The PDK used here is IHP SG13G2 with a modified .lib file: the timing, capacitance and power values were changed, while the .lef, .gds and wire RC files are unchanged. All results below are for the modified .lib, and differ from what the original PDK gives.

===== config.mk =====
export PLATFORM = ihp-sg13g2
export DESIGN_NAME = ms_tick_ctrl
export DESIGN_NICKNAME = d
export VERILOG_FILES = /design/src/rtl/ms_pkg.sv /design/src/rtl/btn_debounce.sv /design/src/rtl/ms_tick_ctrl.sv
export SDC_FILE = /design/constraint.sdc
export NUM_CORES = 1
export LEC_CHECK = 0
export BUFFER_PORTS_ARGS = -buffer_cell sg13g2_buf_4
export CAP_MARGIN = 20
export CORE_MARGIN = 24
export CORE_UTILIZATION = 45
export DETAILED_ROUTE_END_ITERATION = 12
export GPL_ROUTABILITY_DRIVEN = 0
export LIB_FILES = /design/modified/sg13g2_stdcell_typ_1p20V_25C.lib
export SYNTH_ARGS = -nofsm -noshare
export SYNTH_HDL_FRONTEND = slang
export SYNTH_SLANG_ARGS = --single-unit

===== constraint.sdc =====
create_clock -name CLK -period 4.6 [get_ports CLK]
set_input_delay 1.15 -clock CLK [delete_from_list [all_inputs] [get_ports CLK]]
set_output_delay 1.15 -clock CLK [all_outputs]
set_load 0.02 [all_outputs]

===== src/rtl/ms_pkg.sv =====
// ============================================================================
// ms_pkg : shared state encodings and width helper for the ms tick controller
// Rev 1.0
// ============================================================================
`default_nettype none

package ms_pkg;

  localparam logic [1:0] ST_IDLE  = 2'b00;
  localparam logic [1:0] ST_RUN   = 2'b01;
  localparam logic [1:0] ST_PAUSE = 2'b10;

  // Counter width for a modulus of n; never narrower than one bit.
  function automatic int clog2w(input int n);
    return (n <= 2) ? 1 : $clog2(n);
  endfunction

endpackage

`default_nettype wire


===== src/rtl/btn_debounce.sv =====
// ============================================================================
// btn_debounce : two-flop synchronizer, stable-level debounce, press pulse
// Rev 1.0
// ============================================================================
`default_nettype none

module btn_debounce
  import ms_pkg::*;
#(
  parameter int DEB_CYC = 1000000
) (
  input  logic clk,
  input  logic rst_n,
  input  logic btn_raw,
  output logic press
);

  localparam int              CNT_W   = clog2w(DEB_CYC);
  localparam logic [CNT_W-1:0] CNT_MAX = CNT_W'(DEB_CYC - 1);

  logic             s1_q, s2_q;
  logic             deb_q, deb_d;
  logic             deb_dly_q;
  logic [CNT_W-1:0] cnt_q, cnt_d;

  // A new level is accepted only after DEB_CYC consecutive disagreeing samples.
  always_comb begin
    deb_d = deb_q;
    cnt_d = '0;
    if (s2_q != deb_q) begin
      if (cnt_q == CNT_MAX) begin
        deb_d = s2_q;
      end else begin
        cnt_d = cnt_q + CNT_W'(1);
      end
    end
  end

  always_ff @(posedge clk) begin
    if (!rst_n) begin
      s1_q      <= 1'b0;
      s2_q      <= 1'b0;
      deb_q     <= 1'b0;
      deb_dly_q <= 1'b0;
      cnt_q     <= '0;
    end else begin
      s1_q      <= btn_raw;
      s2_q      <= s1_q;
      deb_q     <= deb_d;
      deb_dly_q <= deb_q;
      cnt_q     <= cnt_d;
    end
  end

  assign press = deb_q & ~deb_dly_q;

endmodule

`default_nettype wire


===== src/rtl/ms_tick_ctrl.sv =====
// ============================================================================
// ms_tick_ctrl : button control FSM and 1 ms tick prescaler for the counter chain
// Rev 1.0
// ============================================================================
`default_nettype none

module ms_tick_ctrl
  import ms_pkg::*;
#(
  parameter int CLK_HZ  = 100000000,
  parameter int TICK_HZ = 1000,
  parameter int DEB_CYC = 1000000
) (
  input  logic       CLK,
  input  logic       RST_N,
  input  logic       BTN_SS,
  input  logic       BTN_CLR,
  output logic       TICK,
  output logic       CLR,
  output logic       RUNNING,
  output logic [1:0] STATE
);

  localparam int               DIV      = CLK_HZ / TICK_HZ;
  localparam int               CNT_W    = clog2w(DIV);
  localparam logic [CNT_W-1:0] CNT_LAST = CNT_W'(DIV - 1);

  generate
    if ((CLK_HZ % TICK_HZ) != 0 || DIV < 2) begin : g_bad_div
      $error("ms_tick_ctrl: CLK_HZ/TICK_HZ must be an integer >= 2");
    end
    if (DEB_CYC < 2) begin : g_bad_deb
      $error("ms_tick_ctrl: DEB_CYC must be >= 2");
    end
  endgenerate

  logic ss_press, clr_press;

  btn_debounce #(.DEB_CYC(DEB_CYC)) u_deb_ss (
    .clk     (CLK),
    .rst_n   (RST_N),
    .btn_raw (BTN_SS),
    .press   (ss_press)
  );

  btn_debounce #(.DEB_CYC(DEB_CYC)) u_deb_clr (
    .clk     (CLK),
    .rst_n   (RST_N),
    .btn_raw (BTN_CLR),
    .press   (clr_press)
  );

  logic [1:0]       state_q, state_d;
  logic             running_q, running_d;
  logic             tick_q, tick_d;
  logic             clr_q, clr_d;
  logic [CNT_W-1:0] count_q, count_d;

  // Clear outranks start/stop; the prescaler advances on the pre-edge state.
  always_comb begin
    state_d = state_q;
    clr_d   = 1'b0;
    tick_d  = 1'b0;
    count_d = count_q;
    if (clr_press) begin
      state_d = ST_IDLE;
      clr_d   = 1'b1;
      count_d = '0;
    end else begin
      case (state_q)
        ST_IDLE:  if (ss_press) state_d = ST_RUN;
        ST_RUN:   if (ss_press) state_d = ST_PAUSE;
        ST_PAUSE: if (ss_press) state_d = ST_RUN;
        default:  state_d = ST_IDLE;
      endcase
      if (state_q == ST_RUN) begin
        if (count_q == CNT_LAST) begin
          count_d = '0;
          tick_d  = 1'b1;
        end else begin
          count_d = count_q + CNT_W'(1);
        end
      end
    end
    running_d = (state_d == ST_RUN);
  end

  always_ff @(posedge CLK) begin
    if (!RST_N) begin
      state_q   <= ST_IDLE;
      running_q <= 1'b0;
      tick_q    <= 1'b0;
      clr_q     <= 1'b0;
      count_q   <= '0;
    end else begin
      state_q   <= state_d;
      running_q <= running_d;
      tick_q    <= tick_d;
      clr_q     <= clr_d;
      count_q   <= count_d;
    end
  end

  assign STATE   = state_q;
  assign RUNNING = running_q;
  assign TICK    = tick_q;
  assign CLR     = clr_q;

endmodule

`default_nettype wire


===== ihp-sg13g2_excerpts/config.mk =====
# Some lines of ihp-sg13g2/config.mk
# A value set with ?= is a default, which the design's own settings replace.
export DONT_USE_CELLS += \
sg13g2_lgcp_1 \
sg13g2_sighold \
sg13g2_slgcp_1 \
sg13g2_dfrbp_2
export MIN_ROUTING_LAYER    ?= Metal2
export MAX_ROUTING_LAYER    ?= Metal5

===== ihp-sg13g2_excerpts/tech.lef =====
# Some lines of ihp-sg13g2/lef/sg13g2_tech.lef
LAYER Metal1
  TYPE ROUTING ;
  DIRECTION HORIZONTAL ;
  PITCH 0.42 ;
  WIDTH 0.16 ;
END Metal1
LAYER Metal2
  TYPE ROUTING ;
  DIRECTION VERTICAL ;
  PITCH 0.48 ;
  WIDTH 0.20 ;
END Metal2
LAYER Metal3
  TYPE ROUTING ;
  DIRECTION HORIZONTAL ;
  PITCH 0.42 ;
  WIDTH 0.20 ;
END Metal3
LAYER Metal4
  TYPE ROUTING ;
  DIRECTION VERTICAL ;
  PITCH 0.48 ;
  WIDTH 0.20 ;
END Metal4
LAYER Metal5
  TYPE ROUTING ;
  DIRECTION HORIZONTAL ;
  PITCH 0.42 ;
  WIDTH 0.20 ;
END Metal5
# Some lines of ihp-sg13g2/lef/sg13g2_stdcell.lef
SITE CoreSite
  CLASS CORE ;
  SIZE 0.48 BY 3.78 ;
END CoreSite

===== ihp-sg13g2_excerpts/setRC.tcl =====
# Some lines of ihp-sg13g2/setRC.tcl
# kohm/um and pF/um, for estimates until the routed wires are extracted.
set_layer_rc -layer Metal2 -resistance 2.53519E-03 -capacitance 1.69121E-04
set_layer_rc -layer Metal3 -resistance 1.54329E-03 -capacitance 1.82832E-04
set_layer_rc -layer Metal4 -resistance 6.31424E-04 -capacitance 1.66454E-04
set_layer_rc -layer Metal5 -resistance 6.84051E-04 -capacitance 8.57431E-05
set_wire_rc -signal -resistance 2.07259E-03 -capacitance 1.73072E-04
set_wire_rc -clock -resistance 2.48603E-03 -capacitance 1.44812E-04

===== ihp-sg13g2_excerpts/modified/cells.lib =====
/* modified .lib: these are not the original PDK's values */
/* Excerpt of the modified library that the flow read. Cells: for some kinds of gate, the type with
   the most total area after synthesis (run 1). It also covers part of the worst setup path after
   layout (run 1). Delay tables are given for some arcs of that path, cut to the rows and columns
   near its slews and loads. The other tables are samples, cut to their first index points. Other
   cells, attributes and tables are omitted. */
/* /design/modified/sg13g2_stdcell_typ_1p20V_25C.lib (modified) */
library (sg13g2_stdcell_typ_1p20V_25C) {
  delay_model : table_lookup;
  capacitive_load_unit (1,pf);
  leakage_power_unit : "1pW";
  time_unit : "1ns";
  voltage_unit : "1V";
  nom_voltage : 1.2;
  power_lut_template (POWER_7x7ds1) {
    variable_1 : input_transition_time;
    variable_2 : total_output_net_capacitance;
  }
  lu_table_template (TIMING_DELAY_7x7ds1) {
    variable_1 : input_net_transition;
    variable_2 : total_output_net_capacitance;
  }
  power_lut_template (passive_POWER_7x1ds1) {
    variable_1 : input_transition_time;
  }
  cell (sg13g2_a21oi_1) {
    area : 9.072;
    cell_leakage_power : 91.5816;
    pin (Y) {
      direction : "output";
      function : "!((A1*A2)+B1)";
      timing () {
        related_pin : "A1";
        timing_sense : negative_unate;
        timing_type : combinational;
        cell_rise (TIMING_DELAY_7x7ds1) {
          index_1 ("0.0186, 0.0966");
          index_2 ("0.001, 0.0234, 0.039");
          values ( \
            "0.0511321, 0.194786, 0.292922", \
            "0.0791861, 0.230167, 0.328765" \
          );
        }
      }
    }
    pin (A1) {
      direction : "input";
      capacitance : 0.00289336;
    }
    pin (A2) {
      direction : "input";
      capacitance : 0.00292751;
    }
    pin (B1) {
      direction : "input";
      capacitance : 0.00276316;
    }
  }
  cell (sg13g2_and2_1) {
    area : 9.072;
    cell_leakage_power : 107.336;
    pin (X) {
      direction : "output";
      function : "(A*B)";
      timing () {
        related_pin : "A";
        timing_sense : positive_unate;
        timing_type : combinational;
        cell_rise (TIMING_DELAY_7x7ds1) {
          index_1 ("0.0186, 0.0966, 0.174");
          index_2 ("0.001, 0.0234");
          values ( \
            "0.102761, 0.209377", \
            "0.152655, 0.26078", \
            "0.185397, 0.294802" \
          );
        }
      }
    }
    pin (A) {
      direction : "input";
      capacitance : 0.0021866;
    }
    pin (B) {
      direction : "input";
      capacitance : 0.00218106;
    }
  }
  cell (sg13g2_buf_1) {
    area : 7.2576;
    cell_leakage_power : 46.3331;
    pin (X) {
      direction : "output";
      function : "A";
    }
    pin (A) {
      direction : "input";
      capacitance : 0.00242183;
    }
  }
  cell (sg13g2_buf_4) {
    area : 14.5152;
    pin (X) {
      direction : "output";
      function : "A";
      timing () {
        related_pin : "A";
        timing_sense : positive_unate;
        timing_type : combinational;
        cell_rise (TIMING_DELAY_7x7ds1) {
          index_1 ("0.0966, 0.174");
          index_2 ("0.001, 0.0936");
          values ( \
            "0.142954, 0.24048", \
            "0.180428, 0.281094" \
          );
        }
      }
    }
    pin (A) {
      direction : "input";
      capacitance : 0.0039613;
    }
  }
  cell (sg13g2_dfrbpq_1) {
    area : 48.9888;
    cell_leakage_power : 321.625;
    pin (Q) {
      direction : "output";
      function : "IQ";
      timing () {
        related_pin : "CLK";
        timing_sense : non_unate;
        timing_type : rising_edge;
        cell_rise (TIMING_DELAY_7x7ds1) {
          index_1 ("0.0186, 0.0966");
          index_2 ("0.001, 0.0234");
          values ( \
            "0.27042, 0.383292", \
            "0.335418, 0.449284" \
          );
        }
      }
    }
    pin (CLK) {
      direction : "input";
      capacitance : 0.00299125;
      internal_power () {
        rise_power (passive_POWER_7x1ds1) {
          index_1 ("0.0186, 0.0966");
          values ( \
            "0.00883744, 0.0085284" \
          );
        }
      }
    }
    pin (D) {
      direction : "input";
      capacitance : 0.00153319;
    }
    pin (RESET_B) {
      direction : "input";
      capacitance : 0.00549359;
    }
    ff (IQ,IQN) {
      clear : "RESET_B'";
      clocked_on : "CLK";
      next_state : "D";
    }
  }
  cell (sg13g2_inv_1) {
    area : 5.4432;
    cell_leakage_power : 45.3623;
    pin (Y) {
      direction : "output";
      function : "!(A)";
      timing () {
        related_pin : "A";
        timing_sense : negative_unate;
        timing_type : combinational;
        cell_rise (TIMING_DELAY_7x7ds1) {
          index_1 ("0.0186, 0.0966");
          index_2 ("0.001, 0.0234");
          values ( \
            "0.0298188, 0.123101", \
            "0.0577584, 0.1847" \
          );
        }
      }
    }
    pin (A) {
      direction : "input";
      capacitance : 0.00252336;
    }
  }
  cell (sg13g2_mux2_1) {
    area : 18.144;
    cell_leakage_power : 169.974;
    pin (X) {
      direction : "output";
      function : "(!S*A0)+(S*A1)";
      timing () {
        related_pin : "A0";
        timing_sense : positive_unate;
        timing_type : combinational;
        cell_rise (TIMING_DELAY_7x7ds1) {
          index_1 ("0.0186, 0.0966, 0.174");
          index_2 ("0.001, 0.0234, 0.039");
          values ( \
            "0.135307, 0.256255, 0.332279", \
            "0.196129, 0.317647, 0.393837", \
            "0.237519, 0.360566, 0.437001" \
          );
        }
      }
    }
    pin (A0) {
      direction : "input";
      capacitance : 0.00333666;
    }
    pin (A1) {
      direction : "input";
      capacitance : 0.00346153;
    }
    pin (S) {
      direction : "input";
      capacitance : 0.00606037;
    }
  }
  cell (sg13g2_nand4_1) {
    area : 10.8864;
    cell_leakage_power : 60.4374;
    pin (Y) {
      direction : "output";
      function : "!(A*B*C*D)";
      timing () {
        related_pin : "A";
        timing_sense : negative_unate;
        timing_type : combinational;
        cell_rise (TIMING_DELAY_7x7ds1) {
          index_1 ("0.0186, 0.0966");
          index_2 ("0.001, 0.0234");
          values ( \
            "0.0373385, 0.124331", \
            "0.0719597, 0.183577" \
          );
        }
      }
    }
    pin (A) {
      direction : "input";
      capacitance : 0.00258393;
    }
    pin (B) {
      direction : "input";
      capacitance : 0.00270931;
    }
    pin (C) {
      direction : "input";
      capacitance : 0.00272616;
    }
    pin (D) {
      direction : "input";
      capacitance : 0.00269941;
    }
  }
  cell (sg13g2_nor2_1) {
    area : 7.2576;
    cell_leakage_power : 49.7541;
    pin (Y) {
      direction : "output";
      function : "!(A+B)";
      timing () {
        related_pin : "A";
        timing_sense : negative_unate;
        timing_type : combinational;
        cell_rise (TIMING_DELAY_7x7ds1) {
          index_1 ("0.0186, 0.0966, 0.174");
          index_2 ("0.001, 0.0234, 0.039");
          values ( \
            "0.0373336, 0.153896, 0.233799", \
            "0.0583934, 0.181596, 0.261768", \
            "0.0698365, 0.205764, 0.286959" \
          );
        }
      }
      internal_power () {
        related_pin : "B";
        rise_power (POWER_7x7ds1) {
          index_1 ("0.0186, 0.0966, 0.174");
          index_2 ("0.001, 0.0234, 0.039");
          values ( \
            "0.00193233, 0.00229375, 0.00229592", \
            "0.00186016, 0.00207464, 0.00210536", \
            "0.00199346, 0.0020555, 0.00207197" \
          );
        }
      }
    }
    pin (A) {
      direction : "input";
      capacitance : 0.00328393;
    }
    pin (B) {
      direction : "input";
      capacitance : 0.00315258;
    }
  }
  cell (sg13g2_o21ai_1) {
    area : 9.072;
    cell_leakage_power : 53.1888;
    pin (Y) {
      direction : "output";
      function : "!((A1+A2)*B1)";
      timing () {
        related_pin : "A1";
        timing_sense : negative_unate;
        timing_type : combinational;
        cell_rise (TIMING_DELAY_7x7ds1) {
          index_1 ("0.0186, 0.0966");
          index_2 ("0.001, 0.0234, 0.039");
          values ( \
            "0.0882308, 0.295188, 0.436899", \
            "0.12586, 0.337962, 0.480047" \
          );
        }
      }
    }
    pin (A1) {
      direction : "input";
      capacitance : 0.00296696;
    }
    pin (A2) {
      direction : "input";
      capacitance : 0.00293973;
    }
    pin (B1) {
      direction : "input";
      capacitance : 0.00282447;
    }
  }
  cell (sg13g2_or3_1) {
    area : 12.7008;
    cell_leakage_power : 71.9346;
    pin (X) {
      direction : "output";
      function : "(A+B+C)";
      timing () {
        related_pin : "A";
        timing_sense : positive_unate;
        timing_type : combinational;
        cell_rise (TIMING_DELAY_7x7ds1) {
          index_1 ("0.0186, 0.0966");
          index_2 ("0.001, 0.0234");
          values ( \
            "0.0729487, 0.149383", \
            "0.119149, 0.196029" \
          );
        }
      }
    }
    pin (A) {
      direction : "input";
      capacitance : 0.00204944;
    }
    pin (B) {
      direction : "input";
      capacitance : 0.00199683;
    }
    pin (C) {
      direction : "input";
      capacitance : 0.00189843;
    }
  }
  cell (sg13g2_tiehi) {
    area : 7.2576;
    cell_leakage_power : 30.775;
    pin (L_HI) {
      direction : "output";
      function : "1";
    }
  }
  cell (sg13g2_xnor2_1) {
    area : 14.5152;
    cell_leakage_power : 116.86;
    pin (Y) {
      direction : "output";
      function : "!(A^B)";
      timing () {
        related_pin : "A";
        timing_sense : non_unate;
        timing_type : combinational;
        cell_rise (TIMING_DELAY_7x7ds1) {
          index_1 ("0.0186, 0.0966");
          index_2 ("0.001, 0.0234");
          values ( \
            "0.0500444, 0.171502", \
            "0.0753828, 0.201096" \
          );
        }
      }
      internal_power () {
        related_pin : "B";
        rise_power (POWER_7x7ds1) {
          index_1 ("0.0186, 0.0966, 0.174");
          index_2 ("0.001, 0.0234, 0.039");
          values ( \
            "0.00755693, 0.00752552, 0.00735407", \
            "0.0072366, 0.00738636, 0.00734997", \
            "0.0072419, 0.00739961, 0.00734737" \
          );
        }
      }
    }
    pin (A) {
      direction : "input";
      capacitance : 0.00635262;
    }
    pin (B) {
      direction : "input";
      capacitance : 0.00574979;
    }
  }
}

The following results are with the modified .lib, not the original.
# The excerpt's cells in the synthesized netlist (run 1)

Cells by type:

| library cell                  | count | area of all instances (µm²) |
|---|---|---|
| dfrbpq_1                      | 69    | 3380.2 |
| xnor2_1                       | 25    | 362.9 |
| nor2_1                        | 42    | 304.8 |
| nand4_1                       | 19    | 206.8 |
| and2_1                        | 21    | 190.5 |
| o21ai_1                       | 21    | 190.5 |
| a21oi_1                       | 19    | 172.4 |
| inv_1                         | 21    | 114.3 |
| or3_1                         | 8     | 101.6 |
| buf_1                         | 11    | 79.8 |
| mux2_1                        | 4     | 72.6 |
| tiehi                         | 1     | 7.3 |
| types not in the excerpt (16) | 118   | 1270.1 |
| total                         | 379   | 6453.8 |

# Slew, load and delay along the final worst setup path (run 1)

With extracted wires. A load is pins plus wire; the timer also models wire resistance, so a delay can differ from the table's value at that load.

Kind: register to output
Launch clock arrival: 0.4474 ns

Arc by arc:

| library cell | timing arc | edge in and out | wire delay to the input (ns) | input slew (ns) | load (pF) | arc delay (ns) | arrival at the output (ns) |
|---|---|---|---|---|---|---|---|
| dfrbpq_1     | CLK->Q     | rise->rise      | 0.0000                       | 0.0454          | 0.0232    | 0.4046         | 0.8519 |
| buf_4        | A->X       | rise->rise      | 0.0004                       | 0.1734          | 0.0230    | 0.2040         | 1.0563 |

Arrival: 1.0566 ns
Required time: 3.4500 ns
Setup slack: 2.3934 ns

The following results are with the modified .lib, not the original.
==> results.toml, run 1 <==
[cts]
cts_resized = 0
cts_buffers = 17
clock_latency_ns = 0.45
clk_pin_slew_worst_paths_ns = 0.05
htreeDepth = 4
cts_root_buffer = "buf_4"
cts_setup_buffers = 0
clk_path_buf_depth = 2
cts_sinks = 69
cts_tree = "done"
cts_hold_buf = 0

[die]
core_um2 = 14000
placementRows = 31
taps = 0
start_util_pct = 46.1
fp.dieW_um = 168
io_pins = 9
die_h_um = 168
die_area_um2 = 28100

[sta]
finalCriticalPeriod_ns = 2.21
worstMarginPinSlew_ns = 0.598
max-slew-margin-rel_pct = 76.2
drv_fanout = 1
report.final.slew_viol_count = 0
fin_tns_setup_ns = 0
hold_viol = 0
fin_crit_sh_pct = 48.0
finalSetupViolations = 0
hold_slack_ns = 0.429
rsz0062_at_grt = "false"
clock.fmax_mhz = 453
fin_skew_ns = 0.00731

[synth]
yosysUniqueCellTypes = 28
syn_inst = 379
synth_top_area_cell = "dfrbpq_1"
synth_top_area_share_pct = 52.4
synthesis.area_um2 = 6450
synthTopCellsByArea = "dfrbpq_1 52%, xnor2_1 5.6%, nor2_1 4.7%, nor4_1 4.0%, nand4_1 3.2%"
ys_seq_area_share_pct = 52.4
avgSynthCellArea_um2 = 17.0
synth-seq-cells = 69
ys_warn_count = 1

[worst_setup_path]
worstPathCellList = "buf_4"
startpoint = "RUNNING"
start_kind = "flop"
critPathSlowestCell = "dfrbpq_1"
critPathMaxStageDelay_ns = 0.40
end_kind = "primary output"
worst-setup-path-type = "reg -> out"
crit_family = "flip-flops"
worstPathBufferInverterCount = 1
path_max_fanout = 6
cp.required_ns = 3.45
worstPathArrival_ns = 1.06
reg2reg_from = "u_deb_ss.cnt_q[0]"

[grt]
antenna_found_initial = 0
grt_pass1_wl_um = 15700
grt_pass1_vias = 2777
grt.overflow.total = 0
grt_max_degree = 17
grt_use_total_pct = 4.67

[placed_design]
dp_hpwl_um = 6810
portBuffers = 8
dpl_cell_area_um2 = 6980

[hold_path]
worstHoldPathType = "reg -> reg"
hold_path_startpoint = "u_deb_clr.deb_dly_q"

[route]
drc = 0
wl_um = 9080
first_pass_iters = 4
drtAntennaViolNets = 0
metal2_length_um = 5020
avgRoutedWirePerCell_um = 19.1
via_per_inst = 5.69
wl_metal3_um = 3950
wl_metal4_um = 112
drtIter0Drc = 120
vias = 2696

[layout]
diodes = 0
area_growth_pct = 15.8
finalNetCount = 469
fillers = 795
design_area_um2 = 7480
drive_gt1_share_pct = 7.81

[power_and_ir_drop]
pwr-share-comb_pct = 1.3
peakVddDrop_mv = 1.19
p_leak_nw = 235
pwr-share-seq_pct = 61.0
power.share.clock_pct = 37.7
powerDensity_nw_per_um2 = 142
p_sw_mw = 0.186
swShare_pct = 17.5
p_int_mw = 0.877

[status]
status = "finished, violations left"
violations = "max-fanout violations"

[run]
max-cap-violations = 0
[through the flow]
step / util (%) / setup slack, ns / instances / total power, mW
floorplan: - / 2.42 / 447 / 0.669
global placement: 49.9 / 2.00 / 446 / 0.671
detailed placement: 49.9 / 1.94 / 446 / 0.672
CTS: 53.4 / 2.37 / 474 / 1.07
global route: 53.4 / 2.28 / 474 / 1.10
finish: 53.4 / 2.39 / 474 / 1.06
[worst paths after layout]
kind                         to  slack [ns]  depth (start not counted)
min reg2reg                 CLR        0.43                          1
max reg2reg  u_deb_ss.cnt_q[12]        2.48                          5
max                     RUNNING        2.39                          1
min                         CLR        0.43                          1
[worst register-to-register path, stage delays in order (launching register included)]
cell	delay (ns)
dfrbpq_1	0.43
and4_1	0.37
nand4_1	0.16
o21ai_1	0.54
buf_1	0.35
nor2_1	0.07
[logic make-up (layout without fill, tap and decap cells)]
| kind of cell | after synthesis | count (layout) | share of synthesized area [%] |
|---|---|---|---|
| flops | 69 | 69 | 52.4 |
| simple gates | 184 | 184 | 27.5 |
| xor+xnor | 34 | 34 | 7.65 |
| compound gates | 47 | 47 | 7.11 |
| other cells | 1 | 69 | 0.112 |
| buf+inv | 40 | 67 | 4.13 |
| mux | 4 | 4 | 1.12 |
[layout by cell type, fill, tap and decap left out, drive strengths merged]
cell	Yosys	final
dfrbpq	69	69
nor4	24	24
inv	21	21
and4	9	9
xor2	9	9
and2	21	21
nand2	13	13
nor2b	9	9
nand4	19	19
a221oi	4	4
o21ai	21	21
xnor2	25	25
nand3	13	13
nor3	11	11
a21oi	19	19
or2	1	1
buf	19	46
and3	5	5
mux2	4	4
tiehi	1	69
nor2	42	42
a21o	3	3
nand3b	5	5
nand2b	3	3
or4	1	1
or3	8	8
[power by group through the flow]
stage	combinational, mW	clock, mW	sequential (mW)
final	0.0142	0.401	0.649
after global routing	0.0169	0.440	0.648
after CTS	0.0136	0.412	0.649
after detailed placement	0.0135	0	0.658
after global placement	0.0134	0	0.658
after floorplan	0.0107	0	0.658
[layer usage]
layer / part of all wire [%] / track usage, % / vias to the layer above
Metal1: - / - / 1490
Metal2: 55 / 11.8 / 1184
Metal3: 43 / 7.35 / 22
Metal4: 1.2 / 0 / 0
Metal5: 0 / 0 / -
[cells in the mapped netlist]
library cell,instances
mux2_1,4
nor3_1,10
a21o_1,3
nand2b_1,3
nand3b_1,5
o21ai_1,21
dfrbpq_1,69
buf_2,8
nand3_1,13
nand4_1,19
buf_1,11
inv_1,21
nor2b_1,9
nor3_2,1
or2_1,1
nor2_1,42
nand2_1,13
tiehi,1
or4_1,1
a21oi_1,19
xnor2_1,25
and4_1,9
or3_1,8
xor2_1,9
and2_1,21
and3_1,5
a221oi_1,4
nor4_1,24
[final cells by class]
type	count	area [µm²]	area share, %
flip-flops and latches	69	3380	45.2
multi-input cells	269	2800	37.5
tie cells	69	501	6.70
clock buffers	28	492	6.58
repair buffers	18	189	2.52
inverters	21	114	1.53
[sequential cells by signal (all words and copies together) (netlist names)]
register,flops
TICK,1
RUNNING,1
u_deb_ss.deb_dly_q,1
u_deb_ss.cnt_q,20
count_q,17
u_deb_clr.s2_q,1
u_deb_ss.s2_q,1
u_deb_clr.cnt_q,20
CLR,1
u_deb_ss.deb_q,1
u_deb_ss.s1_q,1
u_deb_clr.s1_q,1
u_deb_clr.deb_q,1
u_deb_clr.deb_dly_q,1
STATE,1
(Power assumes the default switching activity.)
==> run 2: changes to the inputs <==
clock period = 2.06 ns   (was 4.6 ns; I/O delays follow)
The following results are with the modified .lib, not the original.
==> run 2 against run 1 <==
Against the previous run: the flow still finishes with violations (max-fanout violations); hold slack worse by 0.12 ns; count of clock-buffer cells in the layout stayed put; final area is 1.2% higher; sequential cell count stayed put; largest power group unchanged; highest routed layer unchanged.
==> results.toml, run 2 (synthesized netlist as in run 1, its figures left out) <==
[hold_path]
worstHoldPathType = "in -> reg"

[route]
avgRoutedWirePerCell_um = 19.4
first_pass_iters = 5
drtAntennaViolNets = 0
vias = 2748
drtIter0Drc = 106
via_per_inst = 5.67
wl_um = 9390
drc = 0

[layout]
design_area_um2 = 7560
largestRegisters = "u_deb_clr.cnt_q x20, u_deb_ss.cnt_q x20, count_q x17"
final_util_pct = 54.0
diodes = 0
seq_area_um2 = 3380
drive_gt1_share_pct = 7.84
mostFrequentLayoutCells = "69 x dfrbpq_1, 69 x tiehi, 42 x nor2_1"
fillers = 797
finalNetCount = 480
area_growth_pct = 17.2
multi_input_area_um2 = 2800

[worst_setup_path]
regToRegEndpoint = "u_deb_ss.deb_q"
crit_family = "simple AND/OR/NAND/NOR gates"
path_max_fanout = 6
start_kind = "flop"
ff2ff_path_depth = 4
critPathSlowestCell = "dfrbpq_1"
crit_top_cell = "and4_1"
cp.required_ns = 2.30
startpoint = "u_deb_ss.cnt_q[0]"
reg2reg_from = "u_deb_ss.cnt_q[0]"
end_kind = "flop"
cp.depth = 4
critPathMaxStageDelay_ns = 0.43
worstPathArrival_ns = 2.12
cp-endpoint = "u_deb_ss.deb_q"
worstPathBufferInverterCount = 0
r2r_slack_ns = 0.18
worst-setup-path-type = "reg -> reg"
worstPathCellList = "and4_1 -> and2_1 -> and4_1 -> mux2_1"

[power_and_ir_drop]
p_leak_nw = 232
powerDensity_nw_per_um2 = 315
peakVddDrop_mv = 2.86
p_total_mw = 2.38

[sta]
fin_tns_setup_ns = 0
worstMarginPinSlew_ns = 0.396
max-slew-margin-rel_pct = 84.2
rsz0062_at_grt = "false"
hold_viol = 0
fin_crit_sh_pct = 91.3
fin_skew_ns = 0.0110
hold_slack_ns = 0.309
finalCriticalPeriod_ns = 1.88
clock.fmax_mhz = 532
finalSetupViolations = 0
report.final.slew_viol_count = 0
drv_fanout = 1

[grt]
grt_pass1_vias = 2853
grt.overflow.total = 0
grt_use_total_pct = 4.86
grt_max_degree = 17
antenna_found_initial = 0
grt_pass1_wl_um = 16300

[cts]
cts_tree = "done"
clock_latency_ns = 0.45
clk_pin_slew_worst_paths_ns = 0.05
clk_path_buf_depth = 2
cts_root_buffer = "buf_4"
cts_resized = 0
cts_buffers = 17
cts_hold_buf = 0
cts_setup_buffers = 0
cts_sinks = 69
htreeDepth = 4

[die]
die_h_um = 168
core_um2 = 14000
start_util_pct = 46.1
placementRows = 31
die_area_um2 = 28100
taps = 0
fp.dieW_um = 168
io_pins = 9

[placed_design]
dp_hpwl_um = 6870
portBuffers = 8
dpl_cell_area_um2 = 7070

[run]
max-cap-violations = 0

[status]
violations = "max-fanout violations"
status = "finished, violations left"
-- run 2: worst min path at each step --
stage | from | endpoint | slack [ns] | cells after the start
floorplan | u_deb_clr.deb_dly_q | CLR | 0.38 | 1
global placement | u_deb_clr.deb_dly_q | CLR | 0.39 | 1
detailed placement | u_deb_clr.deb_dly_q | CLR | 0.41 | 1
CTS | BTN_SS | u_deb_ss.s1_q | 0.30 | 2
global route | BTN_CLR | u_deb_clr.s1_q | 0.27 | 2
finish | BTN_SS | u_deb_ss.s1_q | 0.31 | 2
-- run 2: worst register-to-register path, delay by kind of cell, from the launching register on --
family	cells	stage delay, ns
AND/OR/NAND/NOR	3	0.91
flip-flops	1	0.43
multiplexers	1	0.34
-- run 2: layout make-up --
type	instances	share of cell area [%]
sequential	69	44.7
multi-input combinational	269	37.0
tie	69	6.62
clock buffer	28	6.50
timing repair buffer	29	3.65
inverter	21	1.51
-- run 2: per-stage QoR --
stage | worst slack, ns | std cells
6_report | 0.180 | 485
5_1_grt | 0.0193 | 485
4_1_cts | 0.187 | 485
3_5_place_dp | 0.213 | 457
3_3_place_gp | 0.275 | 457
2_1_floorplan | 0.288 | 447
-- run 2: report_power, final --
| part | internal, mW | switching, mW |
|---|---|---|
| clock | 0.506 | 0.396 |
| sequential | 1.45 | 0.00176 |
| combinational | 0.00668 | 0.0268 |
-- run 2: metal layers --
metal	up-vias	GRT usage [%]	routed length [µm]
Metal1	1514	-	-
Metal3	57	7.31	3940
Metal4	0	0.0634	292
Metal2	1177	12.7	5150
Metal5	-	0	0
